--- src/rtl/dmem_arb_pkg.sv ---
// Shared types and constants for the data-memory arbiter: FSM states, IO port map, RAM window defaults.
// Latency and backpressure are not applicable; the package holds no logic.
package dmem_arb_pkg;

  typedef enum logic [1:0] {
    IDLE  = 2'd0,
    ISSUE = 2'd1,
    RESP  = 2'd2
  } state_e;

  localparam logic [31:0] PORTA_ADDR      = 32'h0000_7F00;
  localparam logic [31:0] PORTB_ADDR      = 32'h0000_7F10;
  localparam logic [31:0] PORTC_ADDR      = 32'h0000_7F20;
  localparam logic [31:0] PORTD_ADDR      = 32'h0000_7FFC;
  localparam logic [31:0] RAM_BASE_DEF    = 32'h0000_1000;
  localparam logic [31:0] RAM_BYTES_DEF   = 32'h0000_0040;
  localparam logic [31:0] DECERR_DATA_DEF = 32'hDEAD_BEEF;

  function automatic logic addr_legal(input logic [31:0] a,
                                      input logic [31:0] base,
                                      input logic [31:0] bytes);
    return ((a >= base) && (a < base + bytes)) ||
           (a == PORTA_ADDR) || (a == PORTB_ADDR) ||
           (a == PORTC_ADDR) || (a == PORTD_ADDR);
  endfunction

endpackage

--- src/rtl/rr_arb2.sv ---
// Two-way round-robin pick: masked requests, tie goes to the master that was not granted last.
// Purely combinational (zero latency); it applies no backpressure of its own.
module rr_arb2 (
  input  logic [1:0] req,
  input  logic [1:0] mask,
  input  logic       last_gnt,
  output logic [1:0] gnt,
  output logic       valid
);

  logic [1:0] elig;

  always_comb begin
    elig = req & ~mask;
    gnt  = elig;
    if (elig == 2'b11) gnt = last_gnt ? 2'b01 : 2'b10;
  end

  assign valid = |elig;

endmodule

--- src/rtl/dmem_arbiter.sv ---
// Round-robin arbiter of two masters onto the dmem/IO port; ack 2 cycles after req, one access per 2 cycles.
// Masters hold req until ack (backpressure); decode-error checking is built when DMEM_ARB_DECERR_EN is defined.
module dmem_arbiter
  import dmem_arb_pkg::*;
#(
  parameter logic [31:0] RAM_BASE    = RAM_BASE_DEF,
  parameter logic [31:0] RAM_BYTES   = RAM_BYTES_DEF,
  parameter logic [31:0] DECERR_DATA = DECERR_DATA_DEF
) (
  input  logic        clk,
  input  logic        rst_n,
  input  logic        m0_req,
  input  logic        m0_we,
  input  logic [31:0] m0_a,
  input  logic [31:0] m0_wd,
  output logic        m0_ack,
  output logic [31:0] m0_rd,
  input  logic        m1_req,
  input  logic        m1_we,
  input  logic [31:0] m1_a,
  input  logic [31:0] m1_wd,
  output logic        m1_ack,
  output logic [31:0] m1_rd,
  output logic        mem_we,
  output logic [31:0] mem_a,
  output logic [31:0] mem_wd,
  input  logic [31:0] mem_rd,
  output logic        busy,
  output logic        err
);

`ifdef DMEM_ARB_DECERR_EN
  localparam bit DECODE_EN = 1'b1;
`else
  localparam bit DECODE_EN = 1'b0;
`endif

  state_e      state;
  logic        last_gnt;
  logic        stg_id, stg_we, stg_ok;
  logic [31:0] stg_a, stg_wd;
  logic [1:0]  req, mask, gnt;
  logic        gnt_vld;
  logic        win_we, win_ok;
  logic [31:0] win_a, win_wd, rdata;

  // The master being acked still holds req during RESP, so it sits out this round.
  assign req  = {m1_req, m0_req};
  assign mask = (state == RESP) ? (stg_id ? 2'b10 : 2'b01) : 2'b00;

  rr_arb2 u_rr (
    .req      (req),
    .mask     (mask),
    .last_gnt (last_gnt),
    .gnt      (gnt),
    .valid    (gnt_vld)
  );

  assign win_we = gnt[0] ? m0_we : m1_we;
  assign win_a  = gnt[0] ? m0_a  : m1_a;
  assign win_wd = gnt[0] ? m0_wd : m1_wd;
  assign win_ok = !DECODE_EN || addr_legal(win_a, RAM_BASE, RAM_BYTES);
  assign rdata  = stg_ok ? mem_rd : DECERR_DATA;

  // Port address/data come straight from the stage registers so they hold while idle.
  assign mem_a  = stg_a;
  assign mem_wd = stg_wd;
  assign busy   = (state != IDLE);

  always_ff @(posedge clk or negedge rst_n) begin
    if (!rst_n) begin
      state    <= IDLE;
      last_gnt <= 1'b1;
      stg_id   <= 1'b0;
      stg_we   <= 1'b0;
      stg_ok   <= 1'b1;
      stg_a    <= '0;
      stg_wd   <= '0;
      mem_we   <= 1'b0;
      m0_ack   <= 1'b0;
      m1_ack   <= 1'b0;
      m0_rd    <= '0;
      m1_rd    <= '0;
      err      <= 1'b0;
    end else begin
      mem_we <= 1'b0;
      m0_ack <= 1'b0;
      m1_ack <= 1'b0;
      err    <= 1'b0;
      case (state)
        IDLE, RESP: begin
          if (gnt_vld) begin
            state    <= ISSUE;
            last_gnt <= gnt[1];
            stg_id   <= gnt[1];
            stg_we   <= win_we;
            stg_ok   <= win_ok;
            stg_a    <= win_a;
            stg_wd   <= win_wd;
            mem_we   <= win_we && win_ok;
          end else begin
            state <= IDLE;
          end
        end
        ISSUE: begin
          // Write commits and read data is captured on this same edge.
          state <= RESP;
          err   <= DECODE_EN && !stg_ok;
          if (stg_id) begin
            m1_ack <= 1'b1;
            m1_rd  <= rdata;
          end else begin
            m0_ack <= 1'b1;
            m0_rd  <= rdata;
          end
        end
        default: state <= IDLE;
      endcase
    end
  end

endmodule

--- config.mk ---
export PLATFORM = ihp-sg13g2
export DESIGN_NAME = dmem_arbiter
export DESIGN_NICKNAME = d
export VERILOG_FILES = /design/src/rtl/dmem_arb_pkg.sv /design/src/rtl/rr_arb2.sv /design/src/rtl/dmem_arbiter.sv
export SDC_FILE = /design/constraint.sdc
export NUM_CORES = 1
export LEC_CHECK = 0
export BUFFER_PORTS_ARGS = -buffer_cell sg13g2_buf_2
export CORE_MARGIN = 20
export CORE_UTILIZATION = 52
export DETAILED_ROUTE_END_ITERATION = 10
export PLACE_DENSITY = 0.88
export SLEW_MARGIN = 10
export SYNTH_ARGS = -nofsm -noshare
export SYNTH_HDL_FRONTEND = slang
export SYNTH_HIERARCHICAL = 1
export SYNTH_SLANG_ARGS = --single-unit
--- constraint.sdc ---
create_clock -name clk -period 3.44 [get_ports clk]
set_clock_uncertainty 0.05 [all_clocks]
set_input_delay 1.032 -clock clk [delete_from_list [all_inputs] [get_ports clk]]
set_output_delay 1.032 -clock clk [all_outputs]
set_load 0.02 [all_outputs]
==> impl_results.md <==
* Critical path data arrival time at ~2.4 ns
* Nets at 1072
* Setup_tns at 0 ns
* Main combinational cell family by area after synthesis: compound AO/OA/AOI/OAI gates
* Final Hold Vio Count at 0
* Global-route wire length before repair at around 42 mm
* Clock transition at path regs at about 0.020 ns
* Postcts setup bufs at 0
* CTS max path bufs at 3
* CTS tree: done
* Core area at 20100 sq um
* H-tree depth at 5
* Area taken by multi-input logic gates at approximately 3600 sq um
* Synthesized Nets at just under 700
* Failing checks: max-fanout violations
* Simple-gate area share of the yosys netlist at between 10 and 15%
* Compound-Gate Fraction of Synth Area at approximately 11%
* Pins over their fanout limit at 1
* Initial antenna violation count at 0
* Wire length per cell at just over 30 um
* Row count at 37
* Slowest Stage Delay on Critical Path at around 0.3 ns
* Slew headroom at a little over four fifths
* Startpoint type of the worst setup path: primary input
* I/O Pins at 299
* Max-cap viol count at 0
* ANT cells at 0
* Crit path required time at between 3 and 4 ns
* Yosys cell types at 22
* Worst skew pair latency at about 0.35 ns
* Most frequent CP cell: buf_1
* Worst Setup Path Type: in -> reg
* DRC at 0
* I/O Buffers at just under 300
* Unrepaired setup endpoints after global routing: false
* N_taps at 0
* Post-layout min period at around 2.2 ns
* Synthesis-stage register bit count at approximately 140
* Global Route Usage Sum at roughly 11%
* Syn Area/Cell at ~21 sq um
* Antenna viol nets, final at 0
* Drt first pass iters at 4
* Largest net degree at the start of global routing at 17
* Number of global-route vias before repair at 5447
* Commonest non-fill, non-tap cell in the layout: buf_2
* Worst hold path class: reg -> reg
* Die height at 184 um
* Layout Cells excl Fill at 911
* Pins Over Slew Limit at 0
* Num CTS Buffers at 49
* DRT Wirelength at between 20 and 30 mm
* Period utilisation layout at roughly 64%
* Post-CTS sizing at 0
* CTS root buffer: buf_8
* Status: finished, violations left
* Commonest non-fill, non-tap cells in the layout: buf_2, dfrbpq_1, a21oi_1
* Fill cell count at 799
* Worst Path Buf+Inv at 5
* Post-DP HPWL at 22.8 mm
* Final worst setup slack at ~1.2 ns
* Post-synthesis instance total at 520
* Ranking of synthesized cells by area: dfrbpq_1, a21oi_1, mux2_1, nor2b_1, nor2_1
* CP max-delay cell: nor2b_1
* Die area at ~34000 sq um
* Crit. End Element: register
* Synth-to-layout area growth at 39.2%
* Reg area at 6610 sq um
* Yosys warnings at 4
* GPL Wtd Cong at 0.601
* Crit-path cells: buf_2 -> nand2b_1 -> nand2_1 -> nor2b_1 -> buf_1 -> buf_1 -> buf_1 -> buf_1 -> nor2_1 -> a21oi_1
* Register area share after synthesis at between 60% and 70%
* Top cell type by total area after synthesis: dfrbpq_1
* DP Cell Count at between 800 and 900
* # hold bufs at CTS at 0
* Power per cell area at ~500 nW/um^2
* Max VDD drop at 6350 uV
* Initial core utilization at 53.7%
* Via/cell ratio at roughly 5.6
* Leakage power at between 400 and 500 nW
* XOR/XNOR Fraction of Synth Area at 0%
* Cell area after synthesis at between 10000 and 15000 sq um
* CTS Sinks at ~140
* Die W at 184 um
* Total grt overflow at 0
* Vias at 5144
* Crit-path max FO at 8
* Multiplexer share of the synthesized area at 11.0%
* Share of cells above drive strength 1 at just under 40%
* Highest clock rate at approximately 450 MHz
* Worst-Margin Slew at 0.404 ns
* Worst slack, placed at 0.961 ns
* Final setup fails at 0
* CP top delay family: buffers and inverters
* Detailed Route Iter0 Violations at 284
* Final worst hold slack at between 0.2 and 0.25 ns
* Share of the synthesized area in the top cell type at 61.3%
-- power breakdown --
group | internal, mW | total (mW) | switching (mW)
Combinational | 0.920 | 2.14 | 1.22
Clock | 1.38 | 1.94 | 0.561
Sequential | 3.17 | 3.45 | 0.272
Total | 5.48 | 7.53 | 2.06
-- layer usage --
metal | wire length, um | up-vias | track usage, %
Metal1 | - | 2657 | -
Metal2 | 16700 | 2407 | 30.7
Metal3 | 10900 | 80 | 15.1
Metal4 | 581 | 0 | 0.362
Metal5 | 0 | - | 0
-- per-stage QoR --
step	power (mW)	cell area, sq um	utilization [%]
global placement	5.49	13500	67.1
floorplan	4.71	10800	-
detailed placement	5.60	13500	67.1
global route	7.84	15000	74.8
finish	7.53	15000	74.8
CTS	7.57	15000	74.8
-- final timing paths --
path / start / to / slack, ns / cells after the start
max in group asynchronous: rst_n / mem_wd[11]$_DFFE_PN0P_ / 1.73 / 4
max: m1_req / mem_a[3]$_DFFE_PN0P_ / 1.23 / 10
min reg2reg: state[1]$_DFF_PN0_ / state[1]$_DFF_PN0_ / 0.24 / 1
min in group asynchronous: rst_n / m1_rd[16]$_DFFE_PN0P_ / 0.97 / 2
min: state[1]$_DFF_PN0_ / state[1]$_DFF_PN0_ / 0.24 / 1
max reg2reg: stg_id$_DFFE_PN0P_ / mem_a[3]$_DFFE_PN0P_ / 1.54 / 9
-- layout make-up --
type	count	area share, %
Clock buffer	49	10.0
Multi-Input combinational cell	340	23.8
Sequential cell	135	44.1
Timing Repair Buffer	374	21.7
Tie cell	1	0.0484
Clock inverter	7	0.254
Inverter	5	0.181
-- Yosys cell counts --
cell type	instances
dfrbpq_1	135
a21oi_1	131
nor2b_1	67
nor2_1	65
mux2_1	62
buf_2	26
inv_1	5
buf_16	4
buf_8	4
buf_4	3
mux2_2	3
buf_1	2
nand2_1	2
nand2b_1	2
nor3_1	2
and2_1	1
and2_2	1
nand2_2	1
nor2b_2	1
o21ai_1	1
or2_2	1
tielo	1
-- sequential cells by signal (all words and copies together), names as in the netlist --
register and flops:
mem_a 32, m1_ack 1, state 2, stg_id 1, m0_rd 32, mem_we 1, last_gnt 1, mem_wd 32
m1_rd 32, m0_ack 1
-- logic make-up after synthesis --
family,Yosys count
compound gates,132
buf+inv,44
flops,135
mux,65
other cells,1
simple gates,143
No activity file was read; power rests on OpenSTA's default activity.
